File: src/rtl/xillybus_ctrl_pkg.sv
// Shared constants and types for the Xillybus control register file.
//   NUM_REGS : size of the 5-bit address space seen by the host
//   RO_BASE  : first read-only (hw_status) address; everything below is RW
//   ERR_REG  : RW register whose upper half shows the read-only write error count
//   GO_REG/GO_BIT : register/bit that fires ctrl_go and always reads back 0
package xillybus_ctrl_pkg;

  localparam int NUM_REGS = 32;
  localparam int RO_BASE  = 28;
  localparam int ERR_REG  = 27;
  localparam int GO_REG   = 0;
  localparam int GO_BIT   = 0;

  localparam int ADDR_W   = 5;
  localparam int DATA_W   = 32;
  localparam int ERR_W    = 16;

  typedef logic [ADDR_W-1:0] addr_t;
  typedef logic [DATA_W-1:0] word_t;
  typedef logic [ERR_W-1:0]  err_t;

  // True for the status words at the top of the map, which the host cannot write.
  function automatic logic is_ro(input addr_t a);
    return a >= addr_t'(RO_BASE);
  endfunction

endpackage

File: src/rtl/xillybus_ctrl_regs.sv
// Register file behind a pair of Xillybus addressed streams (xcw_ctrl write,
// xcr_ctrl read). Addresses 0..27 are RW flops, 28..31 map hw_status words.
//
// Ports:
//   bus_clk, trn_reset_n            clock, async active-low reset
//   user_w_xcw_ctrl_*               write stream (wren/data/open, full tied 0)
//   user_xcw_ctrl_addr[_update]     write-stream seek
//   user_r_xcr_ctrl_*               read stream (rden/open, data/empty/eof)
//   user_xcr_ctrl_addr[_update]     read-stream seek
//   hw_status                       NUM_RO application status words (word 0 = addr 28)
//   reg_wr_strobe/addr/data         registered one-cycle echo of every accepted write
//   ctrl_go                         one-cycle pulse on a write of 1 to bit 0 of reg 0
//   ctrl_regs                       flattened view of registers 0..27 (reg i at [32*i +: 32])
module xillybus_ctrl_regs
  import xillybus_ctrl_pkg::*;
#(
  parameter int NUM_RO = 4
) (
  input  logic                      bus_clk,
  input  logic                      trn_reset_n,

  input  logic                      user_w_xcw_ctrl_wren,
  input  logic [DATA_W-1:0]         user_w_xcw_ctrl_data,
  input  logic                      user_w_xcw_ctrl_open,
  input  logic [ADDR_W-1:0]         user_xcw_ctrl_addr,
  input  logic                      user_xcw_ctrl_addr_update,
  output logic                      user_w_xcw_ctrl_full,

  input  logic                      user_r_xcr_ctrl_rden,
  input  logic                      user_r_xcr_ctrl_open,
  input  logic [ADDR_W-1:0]         user_xcr_ctrl_addr,
  input  logic                      user_xcr_ctrl_addr_update,
  output logic [DATA_W-1:0]         user_r_xcr_ctrl_data,
  output logic                      user_r_xcr_ctrl_empty,
  output logic                      user_r_xcr_ctrl_eof,

  input  logic [DATA_W*NUM_RO-1:0]  hw_status,

  output logic                      reg_wr_strobe,
  output logic [ADDR_W-1:0]         reg_wr_addr,
  output logic [DATA_W-1:0]         reg_wr_data,
  output logic                      ctrl_go,
  output logic [DATA_W*RO_BASE-1:0] ctrl_regs
);

  localparam int RO_SLOTS = NUM_REGS - RO_BASE;

  // A register file is always ready and never ends.
  assign user_w_xcw_ctrl_full  = 1'b0;
  assign user_r_xcr_ctrl_empty = 1'b0;
  assign user_r_xcr_ctrl_eof   = 1'b0;

  // ---------------------------------------------------------------------------
  // State
  // ---------------------------------------------------------------------------
  word_t regs_q [RO_BASE];
  word_t regs_d [RO_BASE];
  addr_t wr_ptr_q, wr_ptr_d;
  addr_t rd_ptr_q, rd_ptr_d;
  err_t  ro_wr_err_q, ro_wr_err_d;
  logic  wr_open_q, rd_open_q;
  word_t rd_data_q, rd_data_d;
  logic  wr_strobe_q, wr_strobe_d;
  addr_t wr_addr_q, wr_addr_d;
  word_t wr_data_q, wr_data_d;
  logic  go_q, go_d;

  // ---------------------------------------------------------------------------
  // Read-only status words; slots beyond NUM_RO read as zero.
  // ---------------------------------------------------------------------------
  word_t ro_words [RO_SLOTS];

  for (genvar g = 0; g < RO_SLOTS; g++) begin : g_ro
    if (g < NUM_RO) begin : g_map
      assign ro_words[g] = hw_status[g*DATA_W +: DATA_W];
    end else begin : g_zero
      assign ro_words[g] = '0;
    end
  end

  // Host-visible RW words: register 27 carries the error counter in its top
  // half. Its stored top half is kept at zero so the OR is exact.
  word_t rw_view [RO_BASE];

  always_comb begin
    for (int i = 0; i < RO_BASE; i++) rw_view[i] = regs_q[i];
    rw_view[ERR_REG] = regs_q[ERR_REG] | {ro_wr_err_q, {(DATA_W-ERR_W){1'b0}}};
  end

  for (genvar g = 0; g < RO_BASE; g++) begin : g_flat
    assign ctrl_regs[g*DATA_W +: DATA_W] = rw_view[g];
  end

  // ---------------------------------------------------------------------------
  // Write stream: a seek in the same cycle as wren takes effect first.
  // ---------------------------------------------------------------------------
  addr_t wr_addr;
  word_t wr_word;

  assign wr_addr = user_xcw_ctrl_addr_update ? user_xcw_ctrl_addr : wr_ptr_q;

  // NOTE: every signal driven here gets a default before any condition, so no
  // path leaves it unassigned and no latch is inferred.
  always_comb begin
    regs_d      = regs_q;
    wr_ptr_d    = wr_ptr_q;
    ro_wr_err_d = ro_wr_err_q;
    wr_strobe_d = 1'b0;
    wr_addr_d   = wr_addr_q;
    wr_data_d   = wr_data_q;
    go_d        = 1'b0;
    wr_word     = user_w_xcw_ctrl_data;

    if (user_w_xcw_ctrl_wren) begin
      wr_strobe_d = 1'b1;
      wr_addr_d   = wr_addr;
      wr_data_d   = user_w_xcw_ctrl_data;
      wr_ptr_d    = wr_addr + addr_t'(1);   // 5-bit add wraps 31 -> 0

      if (is_ro(wr_addr)) begin
        if (ro_wr_err_q != '1) ro_wr_err_d = ro_wr_err_q + err_t'(1);
      end else begin
        for (int i = 0; i < RO_BASE; i++) begin
          if (wr_addr == addr_t'(i)) begin
            wr_word = user_w_xcw_ctrl_data;
            if (i == ERR_REG) wr_word[DATA_W-1:ERR_W] = '0;
            if (i == GO_REG)  wr_word[GO_BIT] = 1'b0;   // go bit is self-clearing
            regs_d[i] = wr_word;
          end
        end
        go_d = (wr_addr == addr_t'(GO_REG)) && user_w_xcw_ctrl_data[GO_BIT];
      end
    end else if (user_xcw_ctrl_addr_update) begin
      wr_ptr_d = user_xcw_ctrl_addr;
    end

    // Closing the stream rewinds it; register contents survive.
    if (wr_open_q && !user_w_xcw_ctrl_open) wr_ptr_d = '0;
  end

  // ---------------------------------------------------------------------------
  // Read stream: data comes from the current (pre-write) register contents, so
  // a same-cycle read and write of one address returns the old value.
  // ---------------------------------------------------------------------------
  addr_t rd_addr;
  word_t rd_word;

  assign rd_addr = user_xcr_ctrl_addr_update ? user_xcr_ctrl_addr : rd_ptr_q;

  always_comb begin
    rd_word = '0;
    for (int i = 0; i < RO_BASE; i++) begin
      if (rd_addr == addr_t'(i)) rd_word = rw_view[i];
    end
    for (int j = 0; j < RO_SLOTS; j++) begin
      if (rd_addr == addr_t'(RO_BASE + j)) rd_word = ro_words[j];
    end
  end

  always_comb begin
    rd_data_d = rd_data_q;   // holds while rden is low
    rd_ptr_d  = rd_ptr_q;
    if (user_r_xcr_ctrl_rden) begin
      rd_data_d = rd_word;
      rd_ptr_d  = rd_addr + addr_t'(1);
    end else if (user_xcr_ctrl_addr_update) begin
      rd_ptr_d = user_xcr_ctrl_addr;
    end
    if (rd_open_q && !user_r_xcr_ctrl_open) rd_ptr_d = '0;
  end

  // ---------------------------------------------------------------------------
  // Sequential state
  // ---------------------------------------------------------------------------
  // NOTE: state is updated with non-blocking assignments so every flop samples
  // the pre-edge values regardless of statement order.
  always_ff @(posedge bus_clk or negedge trn_reset_n) begin
    if (!trn_reset_n) begin
      // NOTE: the register array is built from flops, so it can be cleared
      // here; an array mapped to RAM could not take an async reset.
      for (int i = 0; i < RO_BASE; i++) regs_q[i] <= '0;
      wr_ptr_q    <= '0;
      rd_ptr_q    <= '0;
      ro_wr_err_q <= '0;
      wr_open_q   <= 1'b0;
      rd_open_q   <= 1'b0;
      rd_data_q   <= '0;
      wr_strobe_q <= 1'b0;
      wr_addr_q   <= '0;
      wr_data_q   <= '0;
      go_q        <= 1'b0;
    end else begin
      regs_q      <= regs_d;
      wr_ptr_q    <= wr_ptr_d;
      rd_ptr_q    <= rd_ptr_d;
      ro_wr_err_q <= ro_wr_err_d;
      wr_open_q   <= user_w_xcw_ctrl_open;
      rd_open_q   <= user_r_xcr_ctrl_open;
      rd_data_q   <= rd_data_d;
      wr_strobe_q <= wr_strobe_d;
      wr_addr_q   <= wr_addr_d;
      wr_data_q   <= wr_data_d;
      go_q        <= go_d;
    end
  end

  assign user_r_xcr_ctrl_data = rd_data_q;
  assign reg_wr_strobe        = wr_strobe_q;
  assign reg_wr_addr          = wr_addr_q;
  assign reg_wr_data          = wr_data_q;
  assign ctrl_go              = go_q;

endmodule

File: config.mk
export PLATFORM = ihp-sg13g2
export DESIGN_NAME = xillybus_ctrl_regs
export DESIGN_NICKNAME = d
export VERILOG_FILES = /design/src/rtl/xillybus_ctrl_pkg.sv /design/src/rtl/xillybus_ctrl_regs.sv
export SDC_FILE = /design/constraint.sdc
export NUM_CORES = 1
export LEC_CHECK = 0
export ABC_AREA = 1
export BUFFER_PORTS_ARGS = -buffer_cell sg13g2_buf_2
export CORE_MARGIN = 24
export CORE_UTILIZATION = 40
export DETAILED_ROUTE_END_ITERATION = 12
export GPL_ROUTABILITY_DRIVEN = 1
export SKIP_LAST_GASP = 1
export SLEW_MARGIN = 15
export SYNTH_ARGS = -nofsm -noshare
export SYNTH_HDL_FRONTEND = slang
export SYNTH_SLANG_ARGS = --single-unit
File: constraint.sdc
create_clock -name bus_clk -period 3.3 [get_ports bus_clk]
set_input_delay 0.33 -clock bus_clk [delete_from_list [all_inputs] [get_ports bus_clk]]
set_output_delay 0.33 -clock bus_clk [all_outputs]
set_load 0.02 [all_outputs]
==> results of run 1 <==
==> final timing paths <==
kind / endpoint / slack (ps) / startpoint
setup / recovery: user_r_xcr_ctrl_data[9] / 580 / rd_ptr_q[0]
hold / removal: ctrl_regs[495] / 110 / user_w_xcw_ctrl_data[15]
setup reg to reg: user_r_xcr_ctrl_data[9] / 580 / rd_ptr_q[0]
hold reg to reg: reg_wr_addr[1] / 290 / reg_wr_addr[1]
max in group asynchronous: user_r_xcr_ctrl_data[25] / 1880 / trn_reset_n
min in group asynchronous: ctrl_regs[287] / 390 / trn_reset_n
==> power by group through the flow <==
stage | registers [mW] | logic, mW | clock network [mW]
6_report | 23.5 | 9.20 | 11.8
4_1_cts | 23.3 | 9.16 | 11.7
3_3_place_gp | 23.4 | 9.00 | 0
2_1_floorplan | 24.1 | 2.61 | 0
3_5_place_dp | 23.4 | 9.14 | 0
5_1_grt | 23.7 | 9.71 | 12.1
==> flip-flops by register name, summed over array words and instances (netlist names) <==
register / flops
rd_open_q: 1
user_r_xcr_ctrl_data: 32
regs_q: 16
wr_ptr_q: 5
reg_wr_addr: 5
reg_wr_strobe: 1
ctrl_go: 1
ctrl_regs: 863
ro_wr_err_q: 16
reg_wr_data: 32
rd_ptr_q: 5
wr_open_q: 1
==> metrics by stage <==
stage          power, mW  utilization [%]  hold WS, ps  std cells  worst slack (ps)
2_1_floorplan       26.7                -          328       4892              1640
3_3_place_gp        32.4             46.7          280       6386               390
3_5_place_dp        32.6             46.7          287       6386               323
4_1_cts             44.1             50.8         3.95       6567               709
5_1_grt             45.5             50.8         10.2       6567               426
6_report            44.6             50.8          114       6567               579
==> cell usage in the layout (no fill, tap or decap) <==
cell                  count
sg13g2_a221oi_1          41
sg13g2_nor2b_1          556
sg13g2_buf_16           178
sg13g2_buf_8              9
sg13g2_dfrbpq_1         978
sg13g2_a21o_1             2
sg13g2_nand2b_1           8
sg13g2_buf_1            679
sg13g2_nand2_2            4
sg13g2_nor3_2             4
sg13g2_nand3_1           58
sg13g2_o21ai_1          908
sg13g2_dlygate4sd3_1      3
sg13g2_and2_1            20
sg13g2_nand4_1           49
sg13g2_inv_2             10
sg13g2_nor4_1           117
sg13g2_tielo              4
sg13g2_a22oi_1          117
sg13g2_a21oi_1          109
sg13g2_nor3_1            54
sg13g2_xor2_1             2
sg13g2_nor2_1           132
sg13g2_buf_4             12
sg13g2_nand2_1         1160
sg13g2_inv_1             95
sg13g2_or2_1              1
sg13g2_buf_2           1241
sg13g2_and3_1             7
sg13g2_nor2_2             3
sg13g2_xnor2_1            6
==> routing by layer <==
metal / GRT usage [%] / vias up / part of all wire [%]
Metal1: - / 20500 / -
Metal2: 42.0 / 24100 / 42
Metal3: 32.0 / 3580 / 47
Metal4: 2.72 / 223 / 11
Metal5: 0.399 / - / 0.98
==> cell type report <==
cell class	instances	share of cell area, %
Clock buffer	178	7.90
Inverter	105	0.577
Multi-Input combinational cell	3358	28.4
Sequential cell	978	46.9
Tie cell	4	0.0284
Timing Repair Buffer	1944	16.3
==> worst register-to-register path, stage delays in order (launching register included) <==
cell and delay (ps):
sg13g2_dfrbpq_1 170, sg13g2_inv_1 30, sg13g2_o21ai_1 220, sg13g2_nand2_1 310
sg13g2_nor2_1 140, sg13g2_nand2_1 370, sg13g2_inv_1 510, sg13g2_buf_1 410
sg13g2_nand2_1 150, sg13g2_and2_1 110, sg13g2_nand4_1 40, sg13g2_nor2b_1 40
sg13g2_a21oi_1 70
==> timing repair <==
item	4_1_cts	5_1_grt
hold buffers	3	0
endpoints found under the hold margin	3	0
setup endpoints to repair	0	0
==> cells by family after synthesis <==
logic type,count (synthesis)
AOI/OAI and AO/OA,1177
and+or+nand+nor,2173
buffers and inverters,552
DFF,978
other,1
xor gates and xnor gates,8
==> impl_summary.log, run 1 <==
[metrics] PD cells: 436 nW/um2
[metrics] number of CTS-inserted buffers: 172
[metrics] sequential cell fraction of total power: 52.8%
[metrics] run status: finished with violations
[metrics] number of levels the H-tree was split into: 5
[metrics] setup repair after global routing missed its margin: no
[metrics] Critical Setup Path Class: register to register
[metrics] top cell type's share of synthesized area: 58.8%
[metrics] CP cell instances: inv_1, o21ai_1, nand2_1, nor2_1, nand2_1, inv_1, buf_1, nand2_1, and2_1, nand4_1, nor2b_1, a21oi_1
[metrics] internal power contribution: 32.1 mW
[metrics] total length of routed Metal4 wires: 40600 um
[metrics] Worst path top cell family by delay: simple AND/OR/NAND/NOR gates
[metrics] total vias in the final route: 48.4k
[metrics] Most used DFF post-synth: sg13g2_dfrbpq_1
[metrics] ratio of cells with drive above 1 in the final layout: 22.2%
[metrics] total I/O pin count: 1148
[metrics] synthesis-to-layout area growth: 25.5%
[metrics] crit end category: register
[metrics] number of buffers inserted to repair setup after CTS: 0
[metrics] Worst Setup Start Kind: register
[metrics] most common cell type on the critical path: sg13g2_nand2_1
[metrics] endpoint required time on the critical path: 3590 ps
[metrics] standard cell core area: 201000 um2
[metrics] Post-Synthesis Mean Instance Area: 16.7 um2
[metrics] First DRT Iteration DRCs: 6253
[metrics] dominant cell by count in the synthesized netlist: sg13g2_nand2_1
[metrics] Slowest Stage Delay on Critical Path: 510 ps
[metrics] filler instances: 11.5k
[metrics] crit-path max FO: 8
[metrics] post_cts resized: 0
[metrics] Compound-Gate Fraction of Synth Area: 13.6%
[metrics] post-synthesis mux area share: 0%
[metrics] Clk pwr share: 26.5%
[metrics] YS warnings: 1
[metrics] DR pass1 iterations: 5
[metrics] f_max: 368 MHz
[metrics] class of the tightest hold or removal check: input port to register
[metrics] Simple-Gate Fraction of Synth Area: 21.8%
[metrics] Std-Cell Rows: 118
[metrics] Initial Utilization: 40.5%
[metrics] cell depth of the worst setup path: 12
[metrics] normalized max-slew margin: 55.4%
[metrics] Remaining DRCs: 0
[metrics] Horiz. Die Dim: 499 um
[metrics] total negative setup slack: 0 ps
[metrics] Net count, final: 6741
[metrics] r2r worst-path depth: 12
[metrics] Die Outline Area: 249000 um2
[metrics] Post-Syn Instances: 4889
[metrics] library cell contributing the largest single delay on the critical path: sg13g2_inv_1
[metrics] Root Driver: sg13g2_buf_16
[metrics] post-detailed-routing wire length: 382000 um
[metrics] slew at the pin closest to its max-slew limit: 1120 ps
[metrics] top cells by count, synth: sg13g2_nand2_1, sg13g2_dfrbpq_1, sg13g2_o21ai_1
[metrics] Taps Inserted: 0
[metrics] area taken by multi-input logic gates: 29000 um2
[metrics] CTS tree: done
[metrics] post-layout instance area: 102000 um2
[metrics] GR Overflow Total: 0
[metrics] Metal2 routed wirelength after detailed routing: 160000 um
[metrics] Buffers & Inverters on Critical Path: 3
[metrics] clock latency on the worst-skew pair: 420 ps
[metrics] portion of the post-synthesis area used by sequential elements: 58.8%
[metrics] pins over their fanout limit: 1
[metrics] average wire per standard cell: 58.2 um
[metrics] maximum number of pins on one net before global-route repair: 17
[metrics] Gate power share: 20.7%
[metrics] antenna violations before repair: 4
[metrics] average via count per standard cell: 7.37
[metrics] violations in the final reports: max-fanout violations
[metrics] distinct cell type count of the synthesized netlist: 30
[metrics] Worst EP arrival: 3010 ps
[metrics] switching power summed over all nets: 12.4 mW
[metrics] Post-Route Skew: 13.1 ps
[metrics] Leak: 6870 nW
[metrics] Metal3 wire length: 178000 um
[metrics] xor and xnor area share after synthesis: 0.143%
[metrics] largest area contributor in the synthesized netlist: sg13g2_dfrbpq_1
[metrics] summed instance area of the synthesized netlist: 81500 um2
[metrics] flip-flop and latch area: 47900 um2
[metrics] Die Height: 499 um
[metrics] top area cells in the synthesized netlist: sg13g2_dfrbpq_1, sg13g2_nand2_1, sg13g2_o21ai_1, sg13g2_nor2b_1, sg13g2_buf_1
[metrics] Buffers on Ports: 1143
[metrics] clock-pin slew on the worst setup and hold paths: 30 ps
[metrics] ratio of final minimum period to clock period: 82.4%
[metrics] detailed-placement wirelength estimate: 312000 um
[metrics] pins over their slew limit: 0
[metrics] number of cells on the worst hold path: 3
[metrics] flops & latches, synth: 978
[metrics] wire length of the first global-routing pass: 491000 um
[metrics] Total Routing Usage GR: 19.0%
[metrics] maximum root-to-sink buffer count: 4
[metrics] instance area at placement: 94100 um2
[metrics] shortest clock period the worst path allows after layout: 2720 ps
[metrics] switch share: 27.8%
[metrics] via count of the first global-routing pass: 44.0k
[metrics] final RePlAce weighted congestion: 0.639
[metrics] clock sink count: 978
[metrics] antenna fix cells: 0
[metrics] largest family of logic cells by synthesized area: simple AND/OR/NAND/NOR gates
[metrics] Detail Route Antenna Nets: 0
[metrics] # setup viols final: 0
[metrics] number of max-cap violations: 0
[metrics] Worst IR Drop VDD: 13.2 mV
[metrics] final-report hold violation count: 0
No activity file was read; power rests on OpenSTA's default activity.
==> inputs of run 2 (changes only) <==
--- a/config.mk
+++ b/config.mk
@@ -11,6 +11,7 @@
 export CORE_UTILIZATION = 40
 export DETAILED_ROUTE_END_ITERATION = 12
 export GPL_ROUTABILITY_DRIVEN = 1
+export PLACE_DENSITY = 0.66
 export SKIP_LAST_GASP = 1
 export SLEW_MARGIN = 15
 export SYNTH_ARGS = -nofsm -noshare
==> constraint.sdc (replaced) <==
create_clock -name bus_clk -period 2.3 [get_ports bus_clk]
set_input_delay 0.23 -clock bus_clk [delete_from_list [all_inputs] [get_ports bus_clk]]
set_output_delay 0.23 -clock bus_clk [all_outputs]
set_load 0.02 [all_outputs]
==> run 2 against run 1 <==
The flow still finishes with violations (max-fanout violations). Clock power grew 44%. Sequential power grew 44%. Non-clock buffer count grew 97. Highest routed layer unchanged.
==> impl_summary.log, run 2 (synthesis results as in run 1) <==
[metrics] Post-Route Skew: 12.0 ps (-1.05 ps)
[metrics] pins over their fanout limit: 1 (unchanged)
[metrics] start point of the worst min-delay path: user_w_xcw_ctrl_data[12]
[metrics] standard cell core area: 201000 um2 (unchanged)
[metrics] setup repair after global routing missed its margin: no
[metrics] Worst IR Drop VDD: 39.9 mV (+200%)
[metrics] clock-pin slew on the worst setup and hold paths: 30 ps (about the same)
[metrics] post-detailed-routing wire length: 384000 um (+0.57%)
[metrics] final RePlAce weighted congestion: 0.643 (+0.53%)
[metrics] Root Driver: sg13g2_buf_16
[metrics] Finished Layout Cells: 6665 (+1.5%)
[metrics] Total Routing Usage GR: 19.0% (about the same)
[metrics] GR Overflow Total: 0 (unchanged)
[metrics] First DRT Iteration DRCs: 6082 (-2.7%)
[metrics] average wire per standard cell: 57.6 um (-0.91%)
[metrics] via count of the first global-routing pass: 44.2k (+0.59%)
[metrics] clock latency on the worst-skew pair: 420 ps (about the same)
[metrics] ratio of cells with drive above 1 in the final layout: 23.5% (+1.3 points)
[metrics] run status: finished with violations
[metrics] number of max-cap violations: 0 (unchanged)
[metrics] Die Outline Area: 249000 um2 (unchanged)
[metrics] filler instances: 11.5k (-0.40%)
[metrics] Critical Setup Path Class: register to register
[metrics] Std-Cell Rows: 118 (unchanged)
[metrics] Taps Inserted: 0 (unchanged)
[metrics] clock sink count: 978 (unchanged)
[metrics] library cell contributing the largest single delay on the critical path: sg13g2_nor3_1
[metrics] PD cells: 617 nW/um2 (+42%)
[metrics] Buffers on Ports: 1143 (unchanged)
[metrics] most frequent cells in the layout: sg13g2_buf_2, sg13g2_nand2_1, sg13g2_dfrbpq_1
[metrics] number of levels the H-tree was split into: 5 (unchanged)
[metrics] beginning of the worst register-to-register path: rd_ptr_q[3]
[metrics] slew at the pin closest to its max-slew limit: 714 ps (-405 ps)
[metrics] Net count, final: 6838 (+1.4%)
[metrics] flip-flop and latch area: 47900 um2 (unchanged)
[metrics] CP cell instances: inv_1, o21ai_1, nand2_1, nor3_1, inv_2, buf_4, nor2b_1, nor4_1, nand2_1, nor3_1, a21oi_1
[metrics] Worst Setup Start Kind: register
[metrics] violations in the final reports: max-fanout violations
[metrics] pins over their slew limit: 0 (unchanged)
[metrics] max reg flops: 863 (unchanged)
[metrics] normalized max-slew margin: 71.5% (+16 points)
[metrics] crit-path max FO: 6 (-2)
[metrics] class of the tightest hold or removal check: input port to register
[metrics] crit end category: register
[metrics] shortest clock period the worst path allows after layout: 2190 ps (-533 ps)
[metrics] Initial Utilization: 40.5% (unchanged)
[metrics] Design Power: 64.1 mW (+44%)
[metrics] Slowest Stage Delay on Critical Path: 410 ps (-100 ps)
[metrics] timing startpoint of the critical path: rd_ptr_q[3]
[metrics] Detail Route Antenna Nets: 0 (unchanged)
[metrics] Horiz. Die Dim: 499 um (unchanged)
[metrics] Leak: 6800 nW (-1.1%)
[metrics] Worst EP arrival: 2470 ps (-540 ps)
[metrics] f_max: 457 MHz (+24%)
[metrics] number of CTS-inserted buffers: 172 (unchanged)
[metrics] synthesis-to-layout area growth: 27.4%
[metrics] total I/O pin count: 1148 (unchanged)
[metrics] Die Height: 499 um (unchanged)
[metrics] Remaining DRCs: 0 (unchanged)
[metrics] total negative setup slack: 0 ps (unchanged)
[metrics] final-report hold violation count: 0 (unchanged)
[metrics] ratio of final minimum period to clock period: 95.1% (+13 points)
[metrics] area taken by multi-input logic gates: 29000 um2 (about the same)
[metrics] wire length of the first global-routing pass: 491000 um (about the same)
[metrics] leading cell type in the layout, fill and taps excluded: sg13g2_buf_2
[metrics] detailed-placement wirelength estimate: 315000 um (+0.85%)
[metrics] DR pass1 iterations: 5 (unchanged)
[metrics] total vias in the final route: 49.2k (+1.7%)
[metrics] endpoint required time on the critical path: 2580 ps (-1010 ps)
[metrics] maximum root-to-sink buffer count: 4 (unchanged)
[metrics] average via count per standard cell: 7.38 (+0.16%)
[metrics] # setup viols final: 0 (unchanged)
[metrics] placed cell count: 6474 (+1.4%)
[metrics] antenna violations before repair: 6 (+2)
[metrics] maximum number of pins on one net before global-route repair: 17 (unchanged)
[metrics] CTS tree: done
-- run 2: cell types whose count changed in the layout (fill, tap and decap cells not counted), sizes merged --
cell         delta
buf            +92
dlygate4sd3     +5
antennanp       +1
-- run 2: metrics by stage --
| step | hold slack, ps | setup WS (ps) | utilization [%] | cell area [um2] |
|---|---|---|---|---|
| CTS | 8.54 | 88.9 | 51.5 | 104000 |
| global route | 16.7 | 21.4 | 51.6 | 104000 |
| finish | 117 | 112 | 51.6 | 104000 |
| floorplan | 262 | 651 | - | 81500 |
| global placement | 281 | -98.7 | 47.5 | 95500 |
| detailed placement | 284 | -169 | 47.5 | 95500 |
-- run 2: what timing repair did --
| action | 4_1_cts | 5_1_grt |
|---|---|---|
| setup buffers | 0 | 4 |
| hold buffers | 8 | 0 |
| endpoints found under the setup margin | 0 | 15 |
| hold endpoints to repair | 10 | 0 |
| resized for setup | 0 | 1 |
-- run 2: path summary, 6_finish.rpt --
path | to | slack [ps] | cells after the start
max reg2reg | user_r_xcr_ctrl_data[25] | 110 | 11
min | ctrl_regs[588] | 120 | 3
max | user_r_xcr_ctrl_data[25] | 110 | 11
max in group asynchronous | ctrl_regs[369] | 920 | 7
min in group asynchronous | reg_wr_data[2] | 420 | 2
min reg2reg | reg_wr_addr[1] | 290 | 2
-- run 2: per-layer routing --
layer   GRT usage, %  vias up  wire (um)
Metal5         0.198        -       3000
Metal2          42.3    24300     161000
Metal4          3.39      248      45100
Metal1             -    20700          -
Metal3          31.4     3915     175000
-- run 2: layout make-up --
type                       instances  share of cell area [%]
tie                                4                  0.0280
clock buffer                     178                    7.78
timing repair buffer            2041                    17.5
sequential                       978                    46.2
multi-input combinational       3358                    27.9
antenna                            1                 0.00525
inverter                         105                   0.568
-- run 2: report_power, final --
| group | switching [mW] | internal [mW] |
|---|---|---|
| logic | 8.20 | 5.08 |
| registers | 3.96 | 29.8 |
| clock network | 5.72 | 11.3 |
-- run 2: critical path: cells and delay by family (launching register included) --
family,cells,cell delay (ps)
AOI/OAI and AO/OA,2,300
buffers and inverters,3,580
DFF,1,170
and+or+nand+nor,6,980
==> inputs of run 3 (changes only) <==
==> constraint.sdc (replaced) <==
create_clock -name bus_clk -period 2.3 [get_ports bus_clk]
set_input_delay 0.46 -clock bus_clk [delete_from_list [all_inputs] [get_ports bus_clk]]
set_output_delay 0.46 -clock bus_clk [all_outputs]
set_load 0.02 [all_outputs]
==> run 3 against run 2 <==
The flow still finishes with violations (max-fanout violations). Non-clock buffer count increased by 44. Worst setup slack got worse by 65 ps. Clock-buffer cell count unchanged. Flip-flop and latch count unchanged.
==> impl_summary.log, run 3 (synthesis results as in run 1) <==
[metrics] ratio of cells with drive above 1 in the final layout: 24.7% (+1.1 points)
[metrics] maximum number of pins on one net before global-route repair: 17 (unchanged)
[metrics] wire length of the first global-routing pass: 490000 um (-0.12%)
[metrics] setup repair after global routing missed its margin: no
[metrics] shortest clock period the worst path allows after layout: 2250 ps (+65.3 ps)
[metrics] # setup viols final: 0 (unchanged)
[metrics] via count of the first global-routing pass: 44.4k (+0.41%)
[metrics] detailed-placement wirelength estimate: 313000 um (-0.72%)
[metrics] Horiz. Die Dim: 499 um (unchanged)
[metrics] CP cell instances: buf_2, nand2_1, o21ai_1, inv_1, nand2_1, buf_1, nor3_1, inv_2, buf_2, nor2b_1, nor4_1, nand2_1, nor3_1, a21oi_1
[metrics] number of CTS-inserted buffers: 172 (unchanged)
[metrics] Std-Cell Rows: 118 (unchanged)
[metrics] pins over their slew limit: 0 (unchanged)
[metrics] Buffers on Ports: 1143 (unchanged)
[metrics] Root Driver: sg13g2_buf_16
[metrics] library cell contributing the largest single delay on the critical path: sg13g2_nor3_1
[metrics] crit-path max FO: 8 (+2)
[metrics] ratio of final minimum period to clock period: 97.9% (+2.8 points)
[metrics] Gate power share: 21.0% (+0.3 points)
[metrics] hold buffer count at cts: 0 (-8)
[metrics] most common cell type on the critical path: sg13g2_nand2_1
[metrics] DR pass1 iterations: 8 (+3)
[metrics] Worst path top cell family by delay: simple AND/OR/NAND/NOR gates
[metrics] switch share: 27.7% (-0.22 points)
[metrics] Initial Utilization: 40.5% (unchanged)
[metrics] Die Outline Area: 249000 um2 (unchanged)
[metrics] Post-Route Skew: 12.5 ps (+0.458 ps)
[metrics] First DRT Iteration DRCs: 6329 (+4.1%)
[metrics] clock-pin slew on the worst setup and hold paths: 30 ps (about the same)
[metrics] slew at the pin closest to its max-slew limit: 530 ps (-184 ps)
[metrics] most frequent cells in the layout: sg13g2_buf_2, sg13g2_nand2_1, sg13g2_dfrbpq_1
[metrics] switching power summed over all nets: 17.7 mW (-1.0%)
[metrics] post-detailed-routing wire length: 383000 um (-0.38%)
[metrics] PD cells: 609 nW/um2 (-1.4%)
[metrics] Worst IR Drop VDD: 15.3 mV (-62%)
[metrics] Taps Inserted: 0 (unchanged)
[metrics] GR Overflow Total: 0 (unchanged)
[metrics] Total Routing Usage GR: 19.0% (-0.061 points)
[metrics] average via count per standard cell: 7.33 (-0.65%)
[metrics] number of max-cap violations: 0 (unchanged)
[metrics] maximum root-to-sink buffer count: 4 (unchanged)
[metrics] normalized max-slew margin: 78.8% (+7.3 points)
[metrics] Slowest Stage Delay on Critical Path: 300 ps (-110 ps)
[metrics] run status: finished with violations
[metrics] Die Height: 499 um (unchanged)
[metrics] Remaining DRCs: 0 (unchanged)
[metrics] internal power contribution: 46.2 mW (+0.11%)
[metrics] f_max: 444 MHz (-2.9%)
[metrics] final RePlAce weighted congestion: 0.634 (-1.4%)
[metrics] crit end category: register
[metrics] clock sink count: 978 (unchanged)
[metrics] Finished Layout Cells: 6710 (+0.68%)
[metrics] class of the tightest hold or removal check: input port to register
[metrics] pins over their fanout limit: 1 (unchanged)
[metrics] Clk pwr share: 26.6% (about the same)
[metrics] total vias in the final route: 49.2k (+0.018%)
[metrics] average wire per standard cell: 57.0 um (-1.0%)
[metrics] max reg flops: 863 (unchanged)
[metrics] antenna violations before repair: 7 (+1)
[metrics] leading cell type in the layout, fill and taps excluded: sg13g2_buf_2
[metrics] sequential cell fraction of total power: 52.5% (-0.3 points)
[metrics] final-report hold violation count: 0 (unchanged)
[metrics] synthesis-to-layout area growth: 29.0%
[metrics] utilization after layout: 52.2% (+0.63 points)
[metrics] clock latency on the worst-skew pair: 420 ps (about the same)
[metrics] Design Power: 63.9 mW (-0.20%)
[metrics] placed cell count: 6527 (+0.82%)
[metrics] Worst Setup Start Kind: input port
[metrics] total I/O pin count: 1148 (unchanged)
[metrics] standard cell core area: 201000 um2 (unchanged)
[metrics] Worst EP arrival: 2530 ps (+60 ps)
[metrics] CTS tree: done
[metrics] violations in the final reports: max-fanout violations
[metrics] Detail Route Antenna Nets: 0 (unchanged)
[metrics] endpoint required time on the critical path: 2580 ps (about the same)
[metrics] Leak: 6760 nW (-0.55%)
[metrics] Critical Setup Path Class: input port to register
[metrics] number of levels the H-tree was split into: 5 (unchanged)
[metrics] Net count, final: 6882 (+0.64%)
[metrics] Buffers & Inverters on Critical Path: 5 (+2)
[run 3: cell count changes in the layout (fill, tap and decap cells not counted), moves of 2 or more]
| cell | before | now |
|---|---|---|
| sg13g2_dlygate4sd3_1 | 8 | 0 |
| sg13g2_buf_8 | 30 | 78 |
| sg13g2_buf_4 | 61 | 80 |
| sg13g2_buf_1 | 664 | 630 |
| sg13g2_buf_2 | 1277 | 1294 |
| sg13g2_buf_16 | 179 | 181 |
[run 3: stage by stage]
step	setup WS, ps	hold WS (ps)	TNS, ps	area [um2]
after global routing	7.06	26.2	0	105000
after CTS	71.3	41.9	0	105000
final	47.2	139	0	105000
after global placement	-327	279	-5010	96900
after detailed placement	-334	285	-5270	96900
after floorplan	507	328	0	81500
[run 3: worst paths after layout]
kind	startpoint	to	slack [ps]	cells past startpoint
worst min register to register	reg_wr_addr[2]	reg_wr_addr[2]	290	2
max in group asynchronous	trn_reset_n	user_r_xcr_ctrl_data[12]	1090	5
worst max-delay path	user_xcr_ctrl_addr_update	user_r_xcr_ctrl_data[12]	50	14
worst min-delay path	user_r_xcr_ctrl_open	rd_open_q	140	1
min in group asynchronous	trn_reset_n	reg_wr_data[1]	290	1
worst max register to register	ro_wr_err_q[2]	ro_wr_err_q[5]	110	12
[run 3: metal layers]
metal	track usage (%)	up-vias	wire length, um
Metal5	0.389	-	3810
Metal3	31.1	3794	174000
Metal4	3.34	238	43500
Metal1	-	20800	-
Metal2	42.3	24400	162000
[run 3: power by group through the flow]
stage	combinational [mW]	clock, mW	sequential [mW]
3_5_place_dp	13.3	0	33.4
6_report	13.4	17.0	33.6
5_1_grt	14.1	17.4	33.8
3_3_place_gp	13.1	0	33.4
2_1_floorplan	3.75	0	34.6
4_1_cts	13.4	16.8	33.3
[run 3: worst reg2reg max path: cells and delay by family (launching register included)]
family | cells | stage delay, ps
flip-flops | 1 | 220
AND/OR/NAND/NOR | 9 | 1360
buffers and inverters | 3 | 490
[run 3: area by class of cell]
type | count | area [um2]
inverter | 105 | 590
multi-input combinational | 3358 | 29000
fill | 11300 | 96200
tie | 4 | 29.0
sequential | 978 | 47900
timing repair buffer | 2085 | 19400
clock buffer | 178 | 8070
antenna | 2 | 10.9
[run 3: timing repair]
action                     in CTS  in global routing
setup buffers                   0                  3
resized for setup               0                  2
setup endpoints to repair       0                 10
